File: src/rtl/reg_dump_reader.sv
// reg_dump_reader: debug read-out engine for the 8-bit register file.
// On start it walks addresses 0..2**PW-1 via rd_addr, captures each read and
// streams the bytes over a valid/ready interface, holding busy so the core
// keeps the register contents frozen.
// Optional feature macro: REG_DUMP_CHECKSUM_EN appends an XOR checksum byte.
module reg_dump_reader #(
  parameter int PW = 3
) (
  input  logic          clk,
  input  logic          reset,
  input  logic          start,
  output logic [PW:0]   rd_addr,
  input  logic [7:0]    rd_data,
  output logic [7:0]    out_data,
  output logic          out_valid,
  input  logic          out_ready,
  output logic          out_last,
  output logic          busy,
  output logic          done
);

  typedef enum logic [2:0] {
    IDLE,
    READ,
    SEND,
`ifdef REG_DUMP_CHECKSUM_EN
    CSUM,
`endif
    DONE
  } state_t;

  localparam logic [PW-1:0] IDX_MAX = '1;

  state_t        state;
  logic [PW-1:0] idx;
  logic [PW-1:0] idx_nxt;
  logic          hs;

  assign hs      = out_valid & out_ready;
  assign idx_nxt = idx + 1'b1;

`ifdef REG_DUMP_CHECKSUM_EN
  logic [7:0] csum;

  // running XOR of every accepted register byte
  always_ff @(posedge clk) begin
    if (reset)
      csum <= '0;
    else if (state == IDLE && start)
      csum <= '0;
    else if (state == SEND && hs)
      csum <= csum ^ out_data;
  end
`endif

  // dump sequencer: all outputs registered
  always_ff @(posedge clk) begin
    if (reset) begin
      state     <= IDLE;
      idx       <= '0;
      rd_addr   <= '0;
      out_data  <= '0;
      out_valid <= 1'b0;
      out_last  <= 1'b0;
      busy      <= 1'b0;
      done      <= 1'b0;
    end else begin
      case (state)
        IDLE: begin
          done <= 1'b0;
          if (start) begin
            idx     <= '0;
            rd_addr <= '0;
            busy    <= 1'b1;
            state   <= READ;
          end
        end
        READ: begin
          out_data  <= rd_data;
          out_valid <= 1'b1;
`ifdef REG_DUMP_CHECKSUM_EN
          out_last  <= 1'b0;
`else
          out_last  <= (idx == IDX_MAX);
`endif
          state     <= SEND;
        end
        SEND: begin
          if (hs) begin
            out_valid <= 1'b0;
            out_last  <= 1'b0;
            if (idx != IDX_MAX) begin
              idx     <= idx_nxt;
              rd_addr <= {1'b0, idx_nxt};
              state   <= READ;
            end else begin
`ifdef REG_DUMP_CHECKSUM_EN
              // final checksum includes the byte being accepted now
              out_data  <= csum ^ out_data;
              out_valid <= 1'b1;
              out_last  <= 1'b1;
              state     <= CSUM;
`else
              busy  <= 1'b0;
              done  <= 1'b1;
              state <= DONE;
`endif
            end
          end
        end
`ifdef REG_DUMP_CHECKSUM_EN
        CSUM: begin
          if (hs) begin
            out_valid <= 1'b0;
            out_last  <= 1'b0;
            busy      <= 1'b0;
            done      <= 1'b1;
            state     <= DONE;
          end
        end
`endif
        DONE: begin
          // start here is deliberately ignored
          done  <= 1'b0;
          state <= IDLE;
        end
        default: state <= IDLE;
      endcase
    end
  end

endmodule

File: config.mk
export PLATFORM = asap7
export DESIGN_NAME = reg_dump_reader
export DESIGN_NICKNAME = d
export VERILOG_FILES = /design/src/rtl/reg_dump_reader.sv
export SDC_FILE = /design/constraint.sdc
export NUM_CORES = 1
export LEC_CHECK = 0
export ABC_AREA = 1
export BUFFER_PORTS_ARGS = -buffer_cell BUFx2_ASAP7_75t_R
export CORE_UTILIZATION = 51
export CORNER = BC
export CTS_BUF_LIST = BUFx16f_ASAP7_75t_R
export DETAILED_ROUTE_END_ITERATION = 7
export GPL_TIMING_DRIVEN = 0
export PLACE_DENSITY = 0.79
export SYNTH_ARGS = -nofsm -noshare
export SYNTH_HDL_FRONTEND = slang
export SYNTH_SLANG_ARGS = --single-unit
File: constraint.sdc
# times in ps, capacitances in fF
create_clock -name clk -period 173 [get_ports clk]
set_input_delay 0 -clock clk [delete_from_list [all_inputs] [get_ports clk]]
set_output_delay 0 -clock clk [all_outputs]
set_load 0.5 [all_outputs]
## After elaboration in Yosys (flattened, before gate mapping)

Cells that the tools add are included.

- Add/subtract/negate cells: 1
- Eq/ne operators: 9
- Mux-type cells: 22
- Bitwise gates (word level): 1
- Reduce and logical (&&, ||, !) cells: 10

Operators with widths:

| kind | count |
|---|---|
| $mux 3 | 5 |
| $mux 4 | 3 |
| $pmux 3 s3 | 1 |
| $ne 2x2->1 const B | 4 |
| $pmux 1 s2 | 4 |
| $pmux 4 s2 | 1 |
| $reduce_and 4->1 | 2 |
| $eq 3x2->1 const B | 2 |
| $mux 1 | 6 |
| $pmux 3 s2 | 1 |
| $reduce_bool 2->1 | 3 |
| $reduce_and 2->1 | 2 |
| $add 3x1->3 const B | 1 |
| $eq 3x1->1 const B | 1 |
| $eq 3x3->1 const B | 1 |
| $logic_not 3->1 | 1 |
| $ne 3x3->1 const B | 1 |
| $reduce_and 3->1 | 1 |
| $mux 2 | 1 |
| $reduce_or 2->1 | 1 |
| $and 1x1->1 | 1 |

- Register bits after elaboration: 22
- Input port bits: 12
- Output and inout bits: 16
- Word-level logic and storage cells: 51

## Depth between registers and ports, before layout

Gate-level depths: netlist (run 1).

- Word-level depth: 4
- Depth in mapped cells: 7
- Depth with buffers taken out: 6

## Worst setup path after synthesis (run 1)

OpenSTA, ideal clock, no wires.

- Kind: register to register
- From: reg state[1]
- To: reg out_data[0]
- Setup time: 15.0 ps
- Arrival: 126.8 ps
- Data required time: 158.0 ps
- Setup slack: 31.1 ps
- Stages on the path, launching flop included: 6
- Buffers on the path: 1
- Period minus slack after synthesis: 141.9 ps
- Cells stage by stage: DFFHQNx1 -> INVx2 -> NOR2x1 -> BUFx6f -> OA21x2 -> OA21x2

- Longest elaborated chain between the ends: 1

RTL lines:

| item | line | RTL |
|---|---|---|
| start, declared | 34 | `state_t state;` |
| start signal, assigned | 59 | `state <= IDLE;` |
| start signal, assigned | 75 | `state <= READ;` |
| start signal, assigned | 86 | `state <= SEND;` |
| $eq 3x1->1 | 68 | `case (state)` |
| end signal, assigned | 79 | `out_data <= rd_data;` |
| end, declared | 14 | `output logic [7:0] out_data,` |

Every way passes these cells.
A chain may end at the register's enable or synchronous reset.

## Worst setup path after layout (run 1)

- From: reg state[1]
- To: reg out_data[3]

Same word-level chain as after synthesis.

==> results.yml, run 1 <==
die:
  die_x_um: 6.958
  row_count: 18
  die_h_um: 6.958
  io_pins: 28
  dieArea_sq_um: 48.41
  core_area_sq_um: 23.88
  start_util_pct: 52.50
setup_path:
  crit_start: "state[1]"
  reg2reg_from: "state[1]"
  crit_top_cell: "INVx2"
  worstPathRequired_ps: 191
  timing.rr.end: "out_data[3]"
  r2r_slack_ps: 24
  cp-endpoint: "out_data[3]"
  slowest_delay_ps: 48
  reg2reg_depth: 5
  cp-start-kind: "flop"
  worstPathArrival_ps: 168
  crit_chain: "INVx2 > NOR2x1 > BUFx6f > INVx2 > OA21x2"
  cp_max_fo: 10
  crit_type: "flop to flop"
  end_kind: "flop"
  slowest_stage: "DFFHQNx1"
logic_synthesis:
  synth_commonest_cells: "OA21x2 (19), DFFHQNx1 (17), INVx1 (17)"
  yosysMostFrequentCell: "OA21x2"
  syn_area_sq_um: 12.54
  syn_avg_cell_area_sq_um: 0.1217
  synth_top_area_cell: "DFFHQNx1"
  synth_fp_nets: 115
  syn_inst: 103
  synth_cell_type_count: 22
  seq_area_frac_synth_pct: 39.53
  synth_flop_cell: "DFFHQNx1"
  synthArstFlopShare_pct: 0
  yosys_warnings: 1
  synth_top_cell_area_share_pct: 39.53
  synthTopCellsByArea: "DFFHQNx1 (40%), OA21x2 (15%), NOR2x1 (7.7%), INVx1 (5.9%), NAND2x1 (4.9%)"
  ys_seq_elements: 17
global_route:
  grt_pass1_vias: 1043
  grt_util_all_layers_pct: 6.627
  grt_start_max_net_pins: 12
  grt-ovfl-total: 0
  grt_pass1_wl_um: 413
clocking:
  clock_sinks: 17
  post_cts_resized: 0
  cts_made_buffers: 3
  h-tree-depth: 1
  clock_latency_ps: 28
  clockRootBuffer: "BUFx16f"
  clk_path_buf_depth: 2
  cts_tree: "done"
  clk_pin_slew_ps: 8
final_layout:
  drive_above_1_share_pct: 54.97
  nets: 164
  layout.cells.non_filler: 187
  diodes: 0
  final_area_sq_um: 18.08
  area_delta_synth_final_pct: 44.18
sta:
  finalHoldViolations: 0
  grt_setup_unrepaired: "no"
  fin_skew_ps: 1.317
  worst_pin_slew_ps: 37.76
  post-route-period-util_pct: 86.25
  setup_viol: 0
  maxSlewHeadroom_pct: 88.20
  whs_ps: 5.893
  drv_slew: 0
  finalSetupTns_ps: 0
  timing.final.crit_period_ps: 149.2
  fmax_mhz: 6702
route:
  drtPass1Iterations: 2
  routed_wl_um: 237
  drt-vias-per-instance: 5.257
  drtAntennaViolNets: 0
  wl_m3_um: 118
  wl_m2_um: 88
  wl_per_cell_um: 1.267
  wl_m4_um: 15
  num_vias: 983
  remaining_drc_errors: 0
  drt_iter0_drc: 10
placement:
  gp_congestion: 0.5164
  dp_hpwl_um: 174.1
  dpl_cell_area_sq_um: 15.41
  dp.cells: 164
  portBuffers: 25
power_and_ir_drop:
  switching_share_pct: 23.92
  ir_drop_mv: 15.07
  leakagePower_nw: 11.65
  switchingPower_mw: 0.1429
  pwr-share-seq_pct: 30.8
  pwr-share-comb_pct: 22.6
  p_int_mw: 0.4544
  pwr-share-clk_pct: 46.6
  power_density_nw_per_um2: 33040
min_path:
  hp-class: "input pin to flop"
job:
  cap_violations: 0
status:
  status: "finished, final reports clean"
per-stage QoR:
step | worst slack, ps | utilization [%] | power [mW]
6_report | 23.78 | 75.70 | 0.5973
5_1_grt | 19.56 | 75.70 | 0.6095
4_1_cts | 25.62 | 75.70 | 0.5975
3_5_place_dp | 23.29 | 64.53 | 0.3120
3_3_place_gp | 24.99 | 64.53 | 0.3101
2_1_floorplan | 31.12 | - | 0.2844
state kept, by name, summed over array words and instances (netlist names):
register / cells
out_data: 8
rd_addr: 3
state: 2
busy: 1
done: 1
out_last: 1
out_valid: 1
layout make-up:
class	count	area [sq um]
plain buffers	5	0.5249
inverters	23	1.152
flip-flops and latches	17	4.957
tie cells	1	0.04374
multi-input cells	57	5.861
repair buffers	44	3.208
clock buffers	4	1.283
well taps	36	1.050
fillers	120	5.803
worst min path at each step:
| stage | from | depth (start not counted) | end | slack, ps |
|---|---|---|---|---|
| final | start | 4 | busy | 6 |
| after global routing | start | 4 | rd_addr[2] | 8 |
| after floorplan | rd_data[4] | 1 | out_data[4] | 6 |
| after global placement | reset | 2 | rd_addr[1] | 12 |
| after detailed placement | reset | 2 | done | 12 |
| after CTS | start | 4 | busy | 5 |
logic make-up (layout without fill, tap and decap cells):
logic type | after synthesis | count (layout) | share of synthesized area (%)
AOI/OAI and AO/OA | 29 | 29 | 23.60
and+or+nand+nor | 28 | 28 | 23.14
buffers and inverters | 28 | 76 | 13.37
DFF | 17 | 17 | 39.53
other | 1 | 1 | 0.3488
layout by cell type, fill, tap and decap left out, drive strengths merged:
| cell | synthesis | final |
|---|---|---|
| NAND3 | 2 | 2 |
| AO21 | 5 | 5 |
| OAI21 | 1 | 1 |
| AOI21 | 4 | 4 |
| AND2 | 2 | 2 |
| NOR2 | 12 | 12 |
| TIELO | 1 | 1 |
| INV | 23 | 23 |
| OA21 | 19 | 19 |
| NOR3 | 1 | 1 |
| AND3 | 3 | 3 |
| BUF | 5 | 53 |
| NAND2 | 8 | 8 |
| DFFHQN | 17 | 17 |
layer usage:
layer	track usage (%)	vias up	share of wire [%]
M5	3.739	0	6.3
M7	0	-	0
M1	-	409	-
M3	13.26	47	50
M2	12.86	506	37
M4	2.721	21	6.3
M6	0	0	0
power by group through the flow:
stage	logic [mW]	clock network (mW)	registers [mW]
2_1_floorplan	0.0979	0	0.186
3_3_place_gp	0.123	0	0.187
3_5_place_dp	0.125	0	0.187
4_1_cts	0.135	0.278	0.184
5_1_grt	0.141	0.284	0.185
6_report	0.135	0.278	0.184
what timing repair did:
item,in CTS,in global routing
endpoints found under the hold margin,14,0
setup buffers,0,0
hold buffers,19,0
critical path: cells and delay by family, from the launching register on:
| family | cells | cell delay (ps) |
|---|---|---|
| AOI/OAI and AO/OA | 1 | 19 |
| buffers and inverters | 3 | 50 |
| DFF | 1 | 48 |
| and+or+nand+nor | 1 | 20 |
No activity file was read; power rests on OpenSTA's default activity.
==> inputs of run 2 (changes only) <==
--- a/config.mk
+++ b/config.mk
@@ -13,6 +13,7 @@
 export DETAILED_ROUTE_END_ITERATION = 7
 export GPL_TIMING_DRIVEN = 0
 export PLACE_DENSITY = 0.79
+export REMOVE_ABC_BUFFERS = 1
 export SYNTH_ARGS = -nofsm -noshare
 export SYNTH_HDL_FRONTEND = slang
 export SYNTH_SLANG_ARGS = --single-unit
==> run 2 against run 1 <==
Global-route usage rose by 0.25 points. Clock power decreased by 20%. Via count down 0.71%. Hold slack is essentially flat. Flip-flop and latch count unchanged. Cell count fell by 1.6%. Cell area fell by 3.2%. Total power decreased by 10%. Clock skew down 0.13 ps. Combinational power decreased by 8%. First-iteration DRC count rose to 2.9 times the previous value. Critical path depth down 1.
==> results.yml, run 2 (synthesized netlist as in run 1, its figures left out) <==
sta:
  fmax_mhz: 6254
  finalHoldViolations: 0
  setup_viol: 0
  drv_slew: 0
  grt_setup_unrepaired: "no"
  post-route-period-util_pct: 92.42
  fin_skew_ps: 1.187
  worst_pin_slew_ps: 70.99
  maxSlewHeadroom_pct: 77.82
  timing.final.crit_period_ps: 159.9
setup_path:
  slowest_delay_ps: 64
  end_kind: "flop"
  reg2reg_depth: 4
  timing.rr.end: "out_last"
  slowest_stage: "DFFHQNx1"
  crit_type: "flop to flop"
  worstPathArrival_ps: 178
  crit_chain: "NOR2x2 > NOR2x1 > AO21x1 > AND2x2"
  cp_max_fo: 13
  worst-path-buf-inv: 0
  reg2reg_from: "state[0]"
  worstPathRequired_ps: 191
  r2r_slack_ps: 13
  crit_family: "simple AND/OR/NAND/NOR gates"
  cp-start-kind: "flop"
route:
  routed_wl_um: 245
  drt-vias-per-instance: 5.304
  num_vias: 976
  drtPass1Iterations: 2
  wl_m2_um: 85
  wl_m4_um: 17
  remaining_drc_errors: 0
  drt_iter0_drc: 29
  wl_m3_um: 124
  drtAntennaViolNets: 0
  wl_per_cell_um: 1.332
clocking:
  clk_pin_slew_ps: 7
  clock_latency_ps: 28
  clk_path_buf_depth: 2
  clockRootBuffer: "BUFx16f"
  cts_made_buffers: 3
  cts_setup_buffers: 0
  h-tree-depth: 1
  clock_sinks: 17
  cts_tree: "done"
die:
  start_util_pct: 52.50
  die_x_um: 6.958
  io_pins: 28
  dieArea_sq_um: 48.41
  die_h_um: 6.958
  row_count: 18
  core_area_sq_um: 23.88
min_path:
  hold_path_depth: 4
  hp-start: "reset"
  hp-class: "input pin to flop"
  min_to: "state[0]"
placement:
  dp_hpwl_um: 165.4
  dp.cells: 160
  portBuffers: 26
  gp_congestion: 0.5153
final_layout:
  layout.cells.non_filler: 184
  num-fill-cells: 124
  largest_reg_flops: 8
  final_cell_mix: "BUFx2 (46), OA21x2 (19), INVx1 (17), DFFHQNx1 (17), NOR2x1 (10)"
  diodes: 0
  nets: 161
  top_regs: "out_data (8), rd_addr (3), state (2)"
  fin_util_pct: 73.26
  multi_input_area_sq_um: 5.919
  top_register: "out_data"
  final_common_cell: "BUFx2"
  drive_above_1_share_pct: 54.73
  seqCellArea_sq_um: 4.957
  area_delta_synth_final_pct: 39.53
global_route:
  grt_util_all_layers_pct: 6.874
  grt_pass1_vias: 1013
  grt_start_max_net_pins: 14
  grt-ovfl-total: 0
  grt_pass1_wl_um: 424
status:
  status: "finished, final reports clean"
power_and_ir_drop:
  power_density_nw_per_um2: 30620
  ir_drop_mv: 15.54
  leakagePower_nw: 10.97
job:
  cap_violations: 0
-- run 2: what timing repair did --
item / in CTS / in global routing
endpoints found under the hold margin: 14 / 0
hold buffers: 20 / 0
setup endpoints to repair: 0 / 11
gates resized for setup: 0 / 1
-- run 2: final cells by class --
cell class	instances	share of cell area, %
inverter	23	6.583
timing repair buffer	46	19.17
multi-input combinational	57	33.83
clock inverter	1	0.3333
clock buffer	3	5.500
tie	1	0.2500
tap	36	6.000
sequential	17	28.33
-- run 2: per-stage QoR --
stage	instance area (sq um)	power (mW)	hold WS [ps]	TNS (ps)	setup WS [ps]
floorplan	12.01	0.2744	-5.266	0	10.08
finish	17.50	0.5356	5.899	0	13.11
CTS	17.44	0.5348	5.712	0	0.3169
global placement	14.96	0.3020	15.21	-16.70	-2.221
global route	17.50	0.5513	7.320	0	10.38
detailed placement	14.96	0.3032	15.54	-11.19	-1.552
-- run 2: power breakdown --
group | internal, mW | total, mW | leakage (nW) | switching (mW)
combinational | 0.0625 | 0.124 | 7.19 | 0.0613
sequential | 0.176 | 0.189 | 2.77 | 0.0123
clock | 0.160 | 0.223 | 1.01 | 0.0634
-- run 2: how the worst max path moves through the flow --
| stage | start | endpoint | cells past startpoint |
|---|---|---|---|
| after global routing | state[0] | out_last | 4 |
| after CTS | state[0] | out_data[4] | 3 |
| after floorplan | state[0] | done | 4 |
| after detailed placement | state[0] | out_data[4] | 3 |
| final | state[0] | out_last | 4 |
| after global placement | state[0] | out_data[7] | 3 |
-- run 2: worst reg2reg max path, stage delays in order, from the launching register on --
cell and delay [ps]:
DFFHQNx1 64, NOR2x2 38, NOR2x1 20, AO21x1 16, AND2x2 14
-- run 2: layer usage --
| layer | share of wire [%] | GRT usage [%] |
|---|---|---|
| M7 | 0 | 0 |
| M4 | 6.9 | 2.891 |
| M6 | 0 | 0 |
| M5 | 7.3 | 3.913 |
| M3 | 51 | 14.10 |
| M2 | 35 | 12.81 |
==> inputs of run 3 (changes only) <==
--- a/config.mk
+++ b/config.mk
@@ -5,9 +5,9 @@
 export SDC_FILE = /design/constraint.sdc
 export NUM_CORES = 1
 export LEC_CHECK = 0
-export ABC_AREA = 1
 export BUFFER_PORTS_ARGS = -buffer_cell BUFx2_ASAP7_75t_R
-export CORE_UTILIZATION = 51
+export CAP_MARGIN = 20
+export CORE_UTILIZATION = 50
 export CORNER = BC
 export CTS_BUF_LIST = BUFx16f_ASAP7_75t_R
 export DETAILED_ROUTE_END_ITERATION = 7
==> run 3 against run 2 <==
Hold slack got worse by 0.74 ps. Flip-flop and latch count stayed put. Clock power hardly changed. Critical path depth stayed put. Sequential power fell by 11%. Synthesized cell count is 14% lower. Combinational power decreased by 52%. Setup slack lost 5.8 ps. Sequential share of layout area rose by 4.1 points. Die area fell by 5.6%.
==> results.yml, run 3 <==
setup_path:
  r2r_slack_ps: 7
  cp-start-kind: "flop"
  cp_max_fo: 13
  crit_type: "flop to flop"
  end_kind: "flop"
  crit_start: "state[1]"
  reg2reg_depth: 4
  slowest_stage: "DFFHQNx2"
  worstPathArrival_ps: 185
  cp-endpoint: "rd_addr[0]"
  crit_chain: "INVx2 > AND4x1 > OA21x2 > OA21x2"
  reg2reg_from: "state[1]"
  crit_top_cell: "OA21x2"
  worstPathRequired_ps: 192
  timing.rr.end: "rd_addr[0]"
  slowest_delay_ps: 61
sta:
  whs_ps: 5.155
  fmax_mhz: 6037
  worst_pin_slew_ps: 50.63
  finalHoldViolations: 0
  fin_skew_ps: 1.527
  maxSlewHeadroom_pct: 84.18
  grt_setup_unrepaired: "no"
  drv_slew: 0
  post-route-period-util_pct: 95.75
  timing.final.crit_period_ps: 165.6
  setup_viol: 0
route:
  drt_iter0_drc: 18
  wl_per_cell_um: 1.312
  routed_wl_um: 206
  drtPass1Iterations: 3
  drt-vias-per-instance: 5.389
  drtAntennaViolNets: 0
  remaining_drc_errors: 0
  num_vias: 846
placement:
  dpl_cell_area_sq_um: 13.49
  portBuffers: 26
  dp_hpwl_um: 153.3
  gp_congestion: 0.4705
final_layout:
  diodes: 0
  area_delta_synth_final_pct: 35.26
  largest_reg_flops: 8
  top_regs: "out_data (8), rd_addr (3), state (2)"
  final_common_cell: "BUFx2"
  nets: 136
  final_area_sq_um: 15.32
  top_register: "out_data"
  final_cell_mix: "BUFx2 (37), INVx1 (16), DFFHQNx1 (16)"
  drive_above_1_share_pct: 52.03
logic_synthesis:
  synthTopCellsByArea: "DFFHQNx1 (44%), OA211x2 (10%), AO21x1 (7.7%), INVx1 (6.2%), OA21x2 (4.5%)"
  seq_area_frac_synth_pct: 43.76
  syn_area_sq_um: 11.33
  ys_seq_elements: 17
  synthArstFlopShare_pct: 0
  yosys_warnings: 1
  syn_avg_cell_area_sq_um: 0.1273
  synth_commonest_cells: "DFFHQNx1 (17), INVx1 (16), AO21x1 (10), OA211x2 (10), OA21x2 (5)"
  syn_inst: 89
  synth_top_area_cell: "DFFHQNx1"
  yosysMostFrequentCell: "DFFHQNx1"
  synth_cell_type_count: 25
  synth_flop_cell: "DFFHQNx1"
  synth_top_cell_area_share_pct: 43.76
power_and_ir_drop:
  leakagePower_nw: 9.382
  ir_drop_mv: 17.28
  power_density_nw_per_um2: 29420
global_route:
  grt-ovfl-total: 0
  grt_start_max_net_pins: 14
  grt_util_all_layers_pct: 5.824
  grt_pass1_vias: 895
  grt_pass1_wl_um: 337
clocking:
  clock_latency_ps: 28
  clock_sinks: 17
  clk_pin_slew_ps: 8
  clockRootBuffer: "BUFx16f"
  h-tree-depth: 1
  cts_made_buffers: 3
  cts_tree: "done"
  cts_setup_buffers: 0
  clk_path_buf_depth: 2
die:
  die_h_um: 6.759
  io_pins: 28
  start_util_pct: 52.54
  core_area_sq_um: 21.56
  die_x_um: 6.759
  row_count: 17
  dieArea_sq_um: 45.68
min_path:
  hp-start: "rd_data[0]"
  hp-class: "input pin to flop"
status:
  status: "finished, final reports clean"
job:
  cap_violations: 0
run 3: cell types whose count changed in the layout (fill, tap and decap cells not counted), sizes merged, moves of 4 or more:
cell	before	now
NAND2	8	2
INV	24	20
OA211	0	10
NOR2	12	2
AO21	5	10
OA21	19	5
BUF	49	40
run 3: where the power goes:
group | internal [mW] | switching [mW] | total [mW]
clock | 0.160 | 0.0616 | 0.221
combinational | 0.0344 | 0.0254 | 0.0598
sequential | 0.163 | 0.00678 | 0.169
total | 0.357 | 0.0938 | 0.451
run 3: layout make-up:
class | instances | area, sq um
inverters | 19 | 0.8894
well taps | 34 | 0.9914
clock buffers | 3 | 0.9623
multi-input cells | 45 | 4.709
repair buffers | 37 | 2.697
clock inverters | 1 | 0.05832
tie cells | 1 | 0.04374
flip-flops and latches | 17 | 4.972
fillers | 121 | 6.240
run 3: through the flow:
stage | power, mW | TNS [ps] | setup WS [ps] | cells | util (%)
floorplan | 0.2082 | 0 | 5.762 | 82 | -
global placement | 0.2262 | -4.539 | -4.539 | 142 | 62.54
detailed placement | 0.2270 | -4.858 | -4.858 | 142 | 62.54
CTS | 0.4533 | 0 | 7.698 | 157 | 71.06
global route | 0.4586 | 0 | 5.301 | 157 | 71.06
finish | 0.4508 | 0 | 7.356 | 157 | 71.06
run 3: cell families after synthesis:
| kind of cell | Yosys count | share of synthesized area (%) |
|---|---|---|
| compound gates | 31 | 29.99 |
| buf+inv | 26 | 14.29 |
| flops | 17 | 43.76 |
| simple gates | 14 | 11.58 |
| other cells | 1 | 0.3861 |
run 3: worst min path at each step:
stage / slack [ps] / depth (start not counted) / end
floorplan: -5 / 1 / done
global placement: 15 / 2 / rd_addr[1]
detailed placement: 16 / 2 / done
CTS: 5 / 3 / out_data[6]
global route: 5 / 3 / out_data[1]
finish: 5 / 3 / out_data[0]
run 3: repair_timing:
item                                    4_1_cts  5_1_grt
endpoints found under the hold margin        13        0
hold buffers                                 11        0
resized for setup                             1        0
endpoints found under the setup margin        1        0
run 3: layer usage:
| metal | share of wire (%) | up-vias | routed length [um] | GRT usage (%) |
|---|---|---|---|---|
| M1 | - | 360 | - | - |
| M2 | 35 | 422 | 73 | 10.93 |
| M3 | 48 | 45 | 99 | 11.94 |
| M4 | 9.7 | 19 | 20 | 2.791 |
| M5 | 6.3 | 0 | 13 | 2.857 |
| M6 | 0 | 0 | 0 | 0 |
| M7 | 0 | - | 0 | 0 |
run 3: critical path: cells and delay by family, from the launching register on:
kind	cells	cell delay, ps
compound gates	2	38
buf+inv	1	14
flops	1	61
simple gates	1	42
